<file path="config.mk">
export PLATFORM = asap7
export DESIGN_NAME = nebula_vc_credit_ctrl_flat
export DESIGN_NICKNAME = d
export VERILOG_FILES = /design/src/rtl/nebula_vc_credit_ctrl_if.sv /design/src/rtl/nebula_vc_credit_ctrl.sv /design/src/flat_wrapper.sv
export SDC_FILE = /design/constraint.sdc
export NUM_CORES = 1
export LEC_CHECK = 0
export ABC_AREA = 0
export BUFFER_PORTS_ARGS = -buffer_cell BUFx2_ASAP7_75t_R
export CAP_MARGIN = 20
export CORE_AREA = 3 3 11.9 12.1
export CORNER = TC
export DETAILED_ROUTE_END_ITERATION = 10
export DIE_AREA = 0 0 14.9 15.1
export PLACE_DENSITY_LB_ADDON = 0.12
export SLEW_MARGIN = 25
export SYNTH_ARGS = -nofsm -noshare
export SYNTH_HDL_FRONTEND = slang
export SYNTH_SLANG_ARGS = --single-unit
</file>
<file path="constraint.sdc">
# times in ps, capacitances in fF
create_clock -name clk -period 435 [get_ports clk]
set_clock_uncertainty 20 [all_clocks]
set_input_delay 21.75 -clock clk [delete_from_list [all_inputs] [get_ports clk]]
set_output_delay 21.75 -clock clk [all_outputs]
set_load 1 [all_outputs]
</file>
<file path="src/rtl/nebula_vc_credit_ctrl_if.sv">
// rtl/nebula_vc_credit_ctrl_if.sv - send/return handshake and credit status bundle for the VC credit controller
interface nebula_vc_credit_ctrl_if #(
  parameter int NUM_VCS      = 4,
  parameter int MAX_CREDITS  = 8,
  parameter int CREDIT_WIDTH = $clog2(MAX_CREDITS + 1),
  parameter int RET_WIDTH    = $clog2(MAX_CREDITS + 1),
  parameter int VC_W         = (NUM_VCS > 1) ? $clog2(NUM_VCS) : 1
);
  logic                              send_valid;
  logic [VC_W-1:0]                   send_vc;
  logic                              send_accept;
  logic                              ret_valid;
  logic [VC_W-1:0]                   ret_vc;
  logic [RET_WIDTH-1:0]              ret_cnt;
  logic                              reinit;
  logic [NUM_VCS*CREDIT_WIDTH-1:0]   credit_count;
  logic [NUM_VCS-1:0]                credits_avail;
  logic [NUM_VCS-1:0]                credit_low;
  logic [NUM_VCS-1:0]                ovf_err;
  logic [NUM_VCS-1:0]                udf_err;

  modport master (
    output send_valid, send_vc, ret_valid, ret_vc, ret_cnt, reinit,
    input  send_accept, credit_count, credits_avail, credit_low, ovf_err, udf_err
  );

  modport slave (
    input  send_valid, send_vc, ret_valid, ret_vc, ret_cnt, reinit,
    output send_accept, credit_count, credits_avail, credit_low, ovf_err, udf_err
  );
endinterface

</file>
<file path="src/rtl/nebula_vc_credit_ctrl.sv">
// rtl/nebula_vc_credit_ctrl.sv - per-VC credit counters gating flit sends, with batched returns and sticky errors
module nebula_vc_credit_ctrl #(
  parameter int NUM_VCS      = 4,
  parameter int MAX_CREDITS  = 8,
  parameter int CREDIT_WIDTH = $clog2(MAX_CREDITS + 1),
  parameter int RET_WIDTH    = $clog2(MAX_CREDITS + 1),
  parameter int LOW_WM       = 2,
  parameter int VC_W         = (NUM_VCS > 1) ? $clog2(NUM_VCS) : 1
) (
  input  logic                   clk,
  input  logic                   rst,
  nebula_vc_credit_ctrl_if.slave bus
);
  localparam logic [CREDIT_WIDTH-1:0] MAX_CNT  = CREDIT_WIDTH'(MAX_CREDITS);
  localparam logic [CREDIT_WIDTH:0]   MAX_WIDE = (CREDIT_WIDTH + 1)'(MAX_CREDITS);

  logic [CREDIT_WIDTH-1:0]         count [NUM_VCS];
  logic [CREDIT_WIDTH:0]           nxt   [NUM_VCS];
  logic [NUM_VCS-1:0]              send_hit, ret_hit, ovf_set, udf_set;
  logic [NUM_VCS-1:0]              avail, low, ovf_q, udf_q;
  logic [NUM_VCS*CREDIT_WIDTH-1:0] packed_cnt;
  logic                            accept;

  // Out-of-range VC indices match no channel, so they are ignored naturally.
  always_comb begin
    for (int v = 0; v < NUM_VCS; v++) begin
      send_hit[v] = bus.send_valid && (bus.send_vc == VC_W'(v));
      ret_hit[v]  = bus.ret_valid && (bus.ret_vc == VC_W'(v));
    end
  end

  assign accept          = !bus.reinit && |(send_hit & avail);
  assign bus.send_accept = accept;

  always_comb begin
    for (int v = 0; v < NUM_VCS; v++) begin
      nxt[v] = {1'b0, count[v]}
             + (ret_hit[v] ? (CREDIT_WIDTH + 1)'(bus.ret_cnt) : '0)
             - (CREDIT_WIDTH + 1)'(accept && send_hit[v]);
      ovf_set[v] = nxt[v] > MAX_WIDE;
      udf_set[v] = send_hit[v] && (count[v] == '0);
    end
  end

  always_ff @(posedge clk or posedge rst) begin
    if (rst) begin
      for (int v = 0; v < NUM_VCS; v++) count[v] <= MAX_CNT;
      ovf_q <= '0;
      udf_q <= '0;
    end else if (bus.reinit) begin
      for (int v = 0; v < NUM_VCS; v++) count[v] <= MAX_CNT;
      ovf_q <= '0;
      udf_q <= '0;
    end else begin
      for (int v = 0; v < NUM_VCS; v++)
        count[v] <= ovf_set[v] ? MAX_CNT : nxt[v][CREDIT_WIDTH-1:0];
      ovf_q <= ovf_q | ovf_set;
      udf_q <= udf_q | udf_set;
    end
  end

  always_comb begin
    packed_cnt = '0;
    for (int v = 0; v < NUM_VCS; v++) begin
      packed_cnt[v*CREDIT_WIDTH +: CREDIT_WIDTH] = count[v];
      avail[v] = (count[v] != '0);
      low[v]   = int'(count[v]) <= LOW_WM;
    end
  end

  assign bus.credit_count  = packed_cnt;
  assign bus.credits_avail = avail;
  assign bus.credit_low    = low;
  assign bus.ovf_err       = ovf_q;
  assign bus.udf_err       = udf_q;
endmodule

</file>
<file path="src/flat_wrapper.sv">
// flat-port wrapper written by rule: the top's interface ports become plain ports
module nebula_vc_credit_ctrl_flat 
#(
  parameter int NUM_VCS      = 4,
  parameter int MAX_CREDITS  = 8,
  parameter int CREDIT_WIDTH = $clog2(MAX_CREDITS + 1),
  parameter int RET_WIDTH    = $clog2(MAX_CREDITS + 1),
  parameter int LOW_WM       = 2,
  parameter int VC_W         = (NUM_VCS > 1) ? $clog2(NUM_VCS) : 1
)
  (clk, rst, bus_send_valid, bus_send_vc, bus_ret_valid, bus_ret_vc, bus_ret_cnt, bus_reinit, bus_send_accept, bus_credit_count, bus_credits_avail, bus_credit_low, bus_ovf_err, bus_udf_err);
  nebula_vc_credit_ctrl_if #(.NUM_VCS(NUM_VCS), .MAX_CREDITS(MAX_CREDITS), .CREDIT_WIDTH(CREDIT_WIDTH), .RET_WIDTH(RET_WIDTH), .VC_W(VC_W)) bus_i ();
  input  logic clk;
  input  logic rst;
  input wire logic [$bits(bus_i.send_valid)-1:0] bus_send_valid;
  input wire logic [$bits(bus_i.send_vc)-1:0] bus_send_vc;
  input wire logic [$bits(bus_i.ret_valid)-1:0] bus_ret_valid;
  input wire logic [$bits(bus_i.ret_vc)-1:0] bus_ret_vc;
  input wire logic [$bits(bus_i.ret_cnt)-1:0] bus_ret_cnt;
  input wire logic [$bits(bus_i.reinit)-1:0] bus_reinit;
  output wire logic [$bits(bus_i.send_accept)-1:0] bus_send_accept;
  output wire logic [$bits(bus_i.credit_count)-1:0] bus_credit_count;
  output wire logic [$bits(bus_i.credits_avail)-1:0] bus_credits_avail;
  output wire logic [$bits(bus_i.credit_low)-1:0] bus_credit_low;
  output wire logic [$bits(bus_i.ovf_err)-1:0] bus_ovf_err;
  output wire logic [$bits(bus_i.udf_err)-1:0] bus_udf_err;
  assign bus_i.send_valid = bus_send_valid;
  assign bus_i.send_vc = bus_send_vc;
  assign bus_i.ret_valid = bus_ret_valid;
  assign bus_i.ret_vc = bus_ret_vc;
  assign bus_i.ret_cnt = bus_ret_cnt;
  assign bus_i.reinit = bus_reinit;
  assign bus_send_accept = bus_i.send_accept;
  assign bus_credit_count = bus_i.credit_count;
  assign bus_credits_avail = bus_i.credits_avail;
  assign bus_credit_low = bus_i.credit_low;
  assign bus_ovf_err = bus_i.ovf_err;
  assign bus_udf_err = bus_i.udf_err;
  nebula_vc_credit_ctrl #(.NUM_VCS(NUM_VCS), .MAX_CREDITS(MAX_CREDITS), .CREDIT_WIDTH(CREDIT_WIDTH), .RET_WIDTH(RET_WIDTH), .LOW_WM(LOW_WM), .VC_W(VC_W)) u_core (.clk(clk), .rst(rst), .bus(bus_i));
endmodule
</file>
==> results.md, run 1 <==
- Post-layout util: 54.9%
- Most frequent cells in the layout: BUFx2 (57), INVx1 (48), XNOR2x2 (27)
- Yosys warnings: 1
- Switching component of the power: 108 uW
- Yosys reg bits: 24
- Slew @ Worst Pin: 147 ps
- IO Count: 46
- CTS tree: built
- Largest net degree at the start of global routing: 18
- N_diodes: 0
- Vias in the first global route: 2430
- Routed Wire Length: ~780 um
- Clk slew on worst S/H paths: 40 ps
- Area of the multi-input gates: roughly 22 um^2
- Final std cells w/o fill: between 400 and 500
- Synth area leader: DFFASRHQNx1
- DRC: 0
- Critical Path Start Type: flip-flop
- Site Rows: 32
- Final hold vios: 0
- M4 wire length: 90 um
- M2 WL: 282 um
- Die area: 225 um^2
- Worst-Skew Late Latency: roughly 50 ps
- Share of layout cells above drive strength 1: 44.8%
- Reg area: 9.10 um^2
- # nets final: approximately 390
- H-tree depth: 1
- Routed len/inst: between 1.5 and 2 um
- Avg Cell Area, Syn: 0.126 um^2
- IO Port Bufs: 45
- Power Dens Cells: 6310 nW/um^2
- VDD IR max: roughly 1.6 mV
- M3 WL: 373 um
- Worst path slowest cell: DFFASRHQNx1
- Netlist cell types: 35
- Vias/cell: 6.12
- DIE HEIGHT: between 15 and 20 um
- CORE AREA: between 70 and 80 um^2
- First-pass GRT wire length: roughly 1.2 mm
- Worst Hold Class: in -> reg
- Comb power frac: 65.8%
- Number of DRC markers in iteration 0: 46
- Synth Instances: 266
- Leakage: 36.1 nW
- Pre-antenna DRT Iters: 3
- Crit path arrival time: 455 ps
- Inst Count DP: just over 400
- WS Path Type: reg -> reg
- Clock buffer count from CTS: 3
- Antenna Nets Post-Route: 0
- F_max: 2350 MHz
- Mapped Area: 33.6 um^2
- Crit share post-route: a little over nine tenths
- Clock Path Buffers: 2
- GPL Wtd Cong: 0.546
- Gr usage total: 4.21%
- # resized after CTS: 0
- Crit path cell chain: AND5x1 > AO211x2 > AO31x2 > NOR2x1 > XNOR2x2 > AND2x2 > FAx1 > XOR2x2 > XNOR2x2 > OR3x1 > AND3x1 > OA21x2
- Crit path capture type: flip-flop
- Placed Instance Area: 40.7 um^2
- Seq/Total Area, Yosys: around 27%
- Fill count: 462
- Worst path most repeated cell: XNOR2x2
- Final HPWL DP: 673 um
- WP buf/inv: 0
- Total grt overflow: 0
- Clk sink count: 24
- Via count: roughly 2600
- Status: finished clean
- Final setup fails: 0
- Initial Util: between 40% and 50%
- Commonest non-fill, non-tap cell in the layout: BUFx2
- Required @ worst endpoint: around 460 ps
- Total power: 265 uW
- Sw Ratio: just over 40%
- Power Internal: 157 uW
- Post-layout minimum cycle time: approximately 430 ps
- Max Cap Violations: 0
- Fin area: 42.0 um^2
- Most area-consuming cells after synthesis: DFFASRHQNx1 (27%), XNOR2x2 (13%), INVx1 (6.2%)
- Clock Power Share: 10.0%
- Area delta synth->final: 24.9%
- Worst Path Max Fanout: 5
- Slew HR: 53.9%
- Root Buffer: BUFx2
- Crit-path max cell delay: about 67 ps
- Die width: 14.9 um
- Max-slew violations: 0
- CP top delay family: simple AND/OR/NAND/NOR gates
- Register share of total power: 24.2%
- Yosys top cell area share: ~27%
-- cells in the mapped netlist --
cell type	count
INVx1	48
XNOR2x2	27
DFFASRHQNx1	24
AND2x2	17
AND4x1	15
NOR2x1	15
OR3x1	15
NAND2x1	13
OR2x2	11
AND3x1	10
FAx1	8
OA21x2	8
OA211x2	7
OAI21x1	5
OR4x1	5
AO221x1	4
AOI21x1	4
BUFx2	4
AOI211x1	3
NAND3x1	3
XOR2x2	3
AND5x1	2
BUFx6f	2
OA22x2	2
AND4x2	1
AO211x2	1
AO21x1	1
AO31x2	1
AO32x1	1
BUFx3	1
INVx2	1
NAND2x2	1
OA31x2	1
OAI22x1	1
TIEHIx1	1
-- metal layers --
layer	share of wire, %	global-route usage [%]	up-vias
M5	4.5	1.24	0
M1	-	-	1035
M4	12	1.99	26
M6	0	0	0
M3	48	8.48	129
M2	36	8.68	1415
M7	0	0	-
-- state kept, by name (all words and copies together) (netlist names) --
signal	count
u_core.bus.credit_count	16
u_core.bus.ovf_err	4
u_core.bus.udf_err	4
-- power by group through the flow --
stage               combinational [mW]  sequential [mW]  clock, mW
floorplan                        0.126           0.0703          0
global placement                 0.173           0.0660          0
detailed placement               0.173           0.0662          0
CTS                              0.175           0.0643     0.0275
global route                     0.186           0.0647     0.0291
finish                           0.174           0.0642     0.0266
-- final cells by class --
type / instances / share of cell area (%)
timing repair buffer: 77 / 14.2
sequential: 24 / 21.7
inverter: 49 / 5.14
tie: 24 / 2.50
multi-input combinational: 185 / 51.6
tap: 64 / 4.44
clock buffer: 3 / 0.520
-- cells by family (layout without fill, tap and decap cells) --
| group | after synthesis | after routing | share of synthesized area [%] |
|---|---|---|---|
| AOI/OAI and AO/OA | 39 | 39 | 15.2 |
| xor gates and xnor gates | 30 | 30 | 14.3 |
| adders and majority gates | 8 | 8 | 4.85 |
| buffers and inverters | 56 | 129 | 8.41 |
| DFF | 24 | 24 | 27.0 |
| other | 1 | 24 | 0.130 |
| and+or+nand+nor | 108 | 108 | 30.0 |
-- metrics by stage --
step / TNS (ps) / hold WS, ps / worst slack, ps
after floorplan: -6.31 / 25.3 / -6.31
after global placement: 0 / 37.4 / 15.5
after detailed placement: 0 / 37.3 / 11.1
after CTS: 0 / 7.88 / 6.90
after global routing: -1.17 / 12.2 / -1.17
final: 0 / 10.3 / 9.89
-- timing repair --
action	4_1_cts	5_1_grt
setup buffers	0	5
hold endpoints to repair	19	0
hold buffers	9	0
endpoints found under the setup margin	0	1
-- final timing paths --
path	start	to	slack (ps)	depth (start not counted)
max	u_core.bus.credit_count[14]	u_core.bus.ovf_err[0]	10	12
min	bus_send_vc[0]	u_core.bus.udf_err[2]	10	4
max reg2reg	u_core.bus.credit_count[14]	u_core.bus.ovf_err[0]	10	12
min reg2reg	u_core.bus.udf_err[2]	u_core.bus.udf_err[2]	49	2
max in group asynchronous	rst	u_core.bus.ovf_err[2]	298	5
min in group asynchronous	rst	u_core.bus.ovf_err[1]	12	4
-- worst register-to-register path, stage delays in order, from the launching register on --
cell,delay [ps]
DFFASRHQNx1,67
AND5x1,49
AO211x2,30
AO31x2,30
NOR2x1,18
XNOR2x2,31
AND2x2,21
FAx1,18
XOR2x2,38
XNOR2x2,36
OR3x1,29
AND3x1,16
OA21x2,23
(Power assumes the default switching activity.)
==> run 2: changes to the inputs <==
CAP_MARGIN = unset   (was 20)
PLACE_DENSITY = 0.68   (was unset)
PLACE_DENSITY_LB_ADDON = unset   (was 0.12)
==> run 2 against run 1 <==
Compared with the run above:
- fmax is 0.70% lower
- critical path depth is the same
- final cell count decreased by 0.23%
- clock power grew 31%
- non-clock buffer count fell by 2
- register-to-register slack lost 3 ps
- count of clock-buffer cells in the layout rose by 1
- sequential power about the same
- worst setup slack got worse by 3.0 ps
- utilization hardly changed
- critical path type unchanged
- critical endpoint unchanged
==> results.md, run 2 (same netlist as run 1, synthesis figures left out) <==
- Share of layout cells above drive strength 1: 44.6% (was 44.8%)
- Crit path cell chain: AND5x1 > AO211x2 > AO31x2 > NOR2x1 > XNOR2x2 > AND2x2 > FAx1 > XOR2x2 > XNOR2x2 > OR3x1 > AND3x1 > OA21x2 (unchanged)
- IO Port Bufs: 45 (unchanged)
- Initial Util: 44.0% (unchanged)
- Pre-antenna DRT Iters: 3 (unchanged)
- Final setup fails: 0 (unchanged)
- Crit path capture type: flip-flop (unchanged)
- Critical Path Start Type: flip-flop (unchanged)
- WS Path Type: reg -> reg (unchanged)
- Via count: 2605 (unchanged)
- Max-slew violations: 0 (unchanged)
- IO Count: 46 (unchanged)
- M4 wire length: 99 um (was 90 um)
- F_max: 2340 MHz (was 2350 MHz)
- Leakage: 36.1 nW (about the same)
- Worst Path Max Fanout: 4 (was 5)
- Status: finished clean (unchanged)
- Gr usage total: 4.06% (was 4.21%)
- Setup TNS: 0 ps (unchanged)
- Root Buffer: BUFx2 (unchanged)
- Post-layout minimum cycle time: 428 ps (was 425 ps)
- Worst Hold Class: in -> async (was in -> reg)
- Fill count: 445 (was 462)
- Flop-to-flop setup slack: 7 ps (was 10 ps)
- Routed len/inst: 1.81 um (was 1.83 um)
- Highest metal used: M5 (unchanged)
- Final HPWL DP: 668 um (was 673 um)
- Antenna Nets Post-Route: 0 (unchanged)
- M2 WL: 274 um (was 282 um)
- Worst Slack Setup Final: 6.87 ps (was 9.89 ps)
- Power Dens Cells: 6520 nW/um^2 (was 6310 nW/um^2)
- DRC: 0 (unchanged)
- R2r startpoint: u_core.bus.credit_count[15] (was u_core.bus.credit_count[14])
- Fin area: 42.0 um^2 (about the same)
- Worst path most repeated cell: XNOR2x2 (unchanged)
- Reg2Reg Capture Point: u_core.bus.ovf_err[0] (unchanged)
- Crit path arrival time: 457 ps (was 455 ps)
- Slew @ Worst Pin: 171 ps (was 147 ps)
- Die width: 14.9 um (unchanged)
- CP top delay family: simple AND/OR/NAND/NOR gates (unchanged)
- Vias in the first global route: 2467 (was 2430)
- RSZ-0062 raised after global routing: no
- Number of DRC markers in iteration 0: 30 (was 46)
- Worst-Skew Late Latency: 51 ps (was 49 ps)
- Clock Path Buffers: 2 (unchanged)
- R2R depth: 12 (unchanged)
- Crit-path max cell delay: 66 ps (was 67 ps)
- Clk slew on worst S/H paths: 45 ps (was 40 ps)
- VDD IR max: 1.80 mV (was 1.58 mV)
- Most frequent cells in the layout: BUFx2 (55), INVx1 (48), XNOR2x2 (27) (was BUFx2 (57), INVx1 (48), XNOR2x2 (27))
- H-tree depth: 1 (unchanged)
- Slew HR: 46.7% (was 53.9%)
- Total grt overflow: 0 (unchanged)
- Max reg flops: 16 (unchanged)
- # nets final: 383 (was 385)
- Clk sink count: 24 (unchanged)
- Final std cells w/o fill: 425 (was 426)
- Placed Instance Area: 40.8 um^2 (was 40.7 um^2)
- Worst path slowest cell: DFFASRHQNx1 (unchanged)
- CORE AREA: 76.5 um^2 (unchanged)
- GPL Wtd Cong: 0.541 (was 0.546)
- Area delta synth->final: 25.0% (was 24.9%)
- Site Rows: 32 (unchanged)
- N_diodes: 0 (unchanged)
- CTS tree: built (unchanged)
- Required @ worst endpoint: 464 ps (about the same)
- Routed Wire Length: 769 um (was 781 um)
- Commonest non-fill, non-tap cell in the layout: BUFx2 (unchanged)
- Max Cap Violations: 0 (unchanged)
- Vias/cell: 6.13 (was 6.12)
- M3 WL: 357 um (was 373 um)
- Dpl ws: 6.17 ps (was 11.1 ps)
- Clock buffer count from CTS: 3 (unchanged)
- First-pass GRT wire length: 1.20 mm (was 1.24 mm)
- Inst Count DP: 410 (was 409)
- Post-layout util: 55.0% (was 54.9%)
- DIE HEIGHT: 15.1 um (unchanged)
- Largest net degree at the start of global routing: 19 (was 18)
- WP buf/inv: 0 (unchanged)
- Crit share post-route: 98.4% (was 97.7%)
- Final hold vios: 0 (unchanged)
- Die area: 225 um^2 (unchanged)
## run 2: cell count changes in the layout (fill, tap and decap cells not counted), sizes merged
cell,change
BUF,-1
## run 2: worst register-to-register path, stage by stage (launching register included)
cell,delay [ps]
DFFASRHQNx1,66
AND5x1,47
AO211x2,33
AO31x2,30
NOR2x1,16
XNOR2x2,31
AND2x2,21
FAx1,19
XOR2x2,38
XNOR2x2,36
OR3x1,29
AND3x1,16
OA21x2,23
## run 2: repair_timing
action	CTS	global route
setup buffers	0	4
hold endpoints to repair	21	0
hold buffers	7	0
setup endpoints to repair	0	1
resized for setup	0	0
## run 2: where the power goes
group	internal, mW	total, mW	switching, mW
combinational	0.0908	0.175	0.0844
clock	0.0149	0.0349	0.0200
sequential	0.0594	0.0641	0.00474
## run 2: cell type report
type	count	area [um^2]	share of cell area (%)
tap	64	1.87	4.44
sequential	24	9.10	21.6
timing repair buffer	75	5.80	13.8
tie	24	1.05	2.50
inverter	49	2.16	5.13
clock buffer	4	0.394	0.936
multi-input combinational	185	21.7	51.6
## run 2: how the worst max path moves through the flow
stage	start	end	slack (ps)	depth (start not counted)
floorplan	u_core.bus.credit_count[15]	u_core.bus.ovf_err[0]	-6	12
global placement	u_core.bus.credit_count[14]	u_core.bus.ovf_err[0]	11	12
detailed placement	u_core.bus.credit_count[14]	u_core.bus.ovf_err[0]	6	12
CTS	u_core.bus.credit_count[14]	u_core.bus.ovf_err[0]	2	12
global route	u_core.bus.credit_count[2]	u_core.bus.ovf_err[0]	0.1	12
finish	u_core.bus.credit_count[15]	u_core.bus.ovf_err[0]	7	12
## run 2: stage by stage
step / hold slack (ps) / power [mW]
after detailed placement: 37.8 / 0.240
after global routing: 4.95 / 0.289
after floorplan: 25.3 / 0.196
after global placement: 37.9 / 0.239
after CTS: 4.54 / 0.276
final: 2.15 / 0.274
## run 2: routing by layer
| metal | vias up | track usage, % |
|---|---|---|
| M7 | - | 0 |
| M6 | 0 | 0 |
| M5 | 0 | 1.19 |
| M4 | 28 | 2.23 |
| M3 | 125 | 8.09 |
| M2 | 1421 | 8.19 |
| M1 | 1031 | - |
==> run 3: changes to the inputs <==
CORE_AREA = 3 3 11.8 12   (was 3 3 11.9 12.1)
DIE_AREA = 0 0 14.8 15   (was 0 0 14.9 15.1)
PLACE_DENSITY = 0.69   (was 0.68)
SKIP_CTS_REPAIR_TIMING = 1   (was unset)
==> run 3 against run 2 <==
Compared with the run above:
- clock power is essentially flat
- first-iteration DRC count grew 130%
- highest routed layer unchanged
- utilization grew 0.76 points
- wire length is the same
==> results.md, run 3 (same netlist as run 1, synthesis figures left out) <==
- Via count: 2607 (was 2605)
- WS Path Type: reg -> reg (unchanged)
- Routed Wire Length: 769 um (unchanged)
- Share of layout cells above drive strength 1: 44.7% (was 44.6%)
- # nets final: 382 (was 383)
- Total power: 273 uW (was 274 uW)
- Worst path slowest cell: DFFASRHQNx1 (unchanged)
- R2R depth: 12 (unchanged)
- Leakage: 36.0 nW (was 36.1 nW)
- Total grt overflow: 0 (unchanged)
- GPL Wtd Cong: 0.571 (was 0.541)
- Final HPWL DP: 665 um (was 668 um)
- IO Count: 46 (unchanged)
- Worst-Skew Late Latency: 51 ps (about the same)
- Antenna Nets Post-Route: 0 (unchanged)
- Most frequent cells in the layout: BUFx2 (57), INVx1 (48), XNOR2x2 (27) (was BUFx2 (55), INVx1 (48), XNOR2x2 (27))
- Slew @ Worst Pin: 139 ps (was 171 ps)
- Power Internal: 163 uW (was 165 uW)
- IO Port Bufs: 45 (unchanged)
- Clk slew on worst S/H paths: 43 ps (was 45 ps)
- Root Buffer: BUFx2 (unchanged)
- Worst Path Max Fanout: 5 (was 4)
- Switching component of the power: 109 uW (about the same)
- Final setup fails: 0 (unchanged)
- Fin Hold WS: 7.79 ps (was 2.15 ps)
- N_diodes: 0 (unchanged)
- Clk sink count: 24 (unchanged)
- Crit share post-route: 97.8% (was 98.4%)
- Worst path most repeated cell: XNOR2x2 (unchanged)
- Worst Hold Class: in -> reg (was in -> async)
- R2r startpoint: u_core.bus.credit_count[14] (was u_core.bus.credit_count[15])
- Max reg flops: 16 (unchanged)
- F_max: 2350 MHz (was 2340 MHz)
- Pre-antenna DRT Iters: 4 (was 3)
- Post-layout util: 55.7% (was 55.0%)
- Clock Power Share: 12.7% (about the same)
- Area delta synth->final: 25.2% (was 25.0%)
- Final hold vios: 0 (unchanged)
- Slew HR: 56.4% (was 46.7%)
- Routed len/inst: 1.81 um (about the same)
- Initial Util: 44.5% (was 44.0%)
- CORE AREA: 75.6 um^2 (was 76.5 um^2)
- DIE HEIGHT: 15 um (was 15.1 um)
- First-pass GRT wire length: 1.20 mm (about the same)
- Register share of total power: 23.6% (was 23.4%)
- VDD IR max: 1.40 mV (was 1.80 mV)
- RSZ-0062 raised after global routing: no (unchanged)
- Site Rows: 32 (unchanged)
- CTS tree: built (unchanged)
- Gr usage total: 4.18% (was 4.06%)
- Reg2Reg Capture Point: u_core.bus.ovf_err[0] (unchanged)
- Number of DRC markers in iteration 0: 68 (was 30)
- Max-slew violations: 0 (unchanged)
- Crit path capture type: flip-flop (unchanged)
- Clock buffer count from CTS: 3 (unchanged)
- Flop-to-flop setup slack: 10 ps (was 7 ps)
- Required @ worst endpoint: 463 ps (was 464 ps)
- Power Dens Cells: 6480 nW/um^2 (was 6520 nW/um^2)
- Status: finished clean (unchanged)
- Worst Hold Depth: 4
- DRC: 0 (unchanged)
- Commonest non-fill, non-tap cell in the layout: BUFx2 (unchanged)
- Max Cap Violations: 0 (unchanged)
- Vias/cell: 6.15 (was 6.13)
- Critical Path Start Type: flip-flop (unchanged)
- Sw Ratio: 40.1% (was 39.8%)
- Post-layout minimum cycle time: 425 ps (was 428 ps)
- Die width: 14.8 um (was 14.9 um)
- Comb power frac: 63.7% (was 63.9%)
- Crit-path max cell delay: 69 ps (was 66 ps)
- HP Start: bus_send_vc[0]
- Vias in the first global route: 2418 (was 2467)
- Largest net degree at the start of global routing: 18 (was 19)
- H-tree depth: 1 (unchanged)
- Die area: 222 um^2 (was 225 um^2)
- Clock Path Buffers: 2 (unchanged)
- Crit path cell chain: AND5x2 > AO211x2 > AO31x2 > NOR2x1 > XNOR2x2 > AND2x2 > FAx1 > XOR2x2 > XNOR2x2 > OR3x1 > AND3x1 > OA21x2 (was AND5x1 > AO211x2 > AO31x2 > NOR2x1 > XNOR2x2 > AND2x2 > FAx1 > XOR2x2 > XNOR2x2 > OR3x1 > AND3x1 > OA21x2)
- Endpoint, Worst Hold: u_core.bus.udf_err[2]
- Crit path arrival time: 453 ps (was 457 ps)
-- run 3: changes by cell type in the layout (fill, tap and decap cells not counted), sizes merged --
cell / change
BUF: -1
-- run 3: critical path, delay by kind of cell (launching register included) --
kind / cells / cell delay (ps)
XOR/XNOR: 3 / 104
flip-flops: 1 / 69
adder cells (fa/ha/maj): 1 / 18
AND/OR/NAND/NOR: 5 / 129
AO/OA/AOI/OAI: 3 / 80
-- run 3: worst max path at each step --
stage                     slack, ps                     to                         from  cells past startpoint
final                            10  u_core.bus.ovf_err[0]  u_core.bus.credit_count[14]                     12
after global routing            0.8  u_core.bus.ovf_err[0]  u_core.bus.credit_count[14]                     12
after CTS                         6  u_core.bus.ovf_err[0]  u_core.bus.credit_count[10]                     12
after detailed placement          9  u_core.bus.ovf_err[0]   u_core.bus.credit_count[2]                     12
after global placement           16  u_core.bus.ovf_err[0]   u_core.bus.credit_count[4]                     12
after floorplan                  -6  u_core.bus.ovf_err[0]  u_core.bus.credit_count[15]                     12
-- run 3: per-layer routing --
metal  up-vias  wire length, um  global-route usage, %
M7           -                0                      0
M6           0                0                      0
M5           0               34                   1.30
M4          30               88                   1.81
M3         138              363                   8.10
M2        1409              282                   9.10
M1        1030                -                      -
-- run 3: area by class of cell --
type / instances / area [um^2]
clock buffers: 4 / 0.394
fillers: 452 / 33.5
inverters: 49 / 2.16
multi-input cells: 185 / 21.9
flip-flops and latches: 24 / 9.10
well taps: 64 / 1.87
tie cells: 24 / 1.05
repair buffers: 74 / 5.69
-- run 3: stage by stage --
stage / cells / setup WS (ps) / area, um^2 / setup TNS (ps)
finish: 424 / 9.62 / 42.1 / 0
global route: 424 / 0.838 / 42.1 / 0
floorplan: 289 / -6.31 / 34.7 / -6.31
CTS: 412 / 5.80 / 41.0 / 0
global placement: 408 / 15.5 / 40.6 / 0
detailed placement: 408 / 9.34 / 40.6 / 0
-- run 3: power by group through the flow --
stage	Clock, mW	Combinational, mW	Sequential, mW
after floorplan	0	0.126	0.0703
after global placement	0	0.171	0.0662
after detailed placement	0	0.173	0.0665
after CTS	0.0359	0.173	0.0645
after global routing	0.0377	0.185	0.0648
final	0.0346	0.174	0.0643
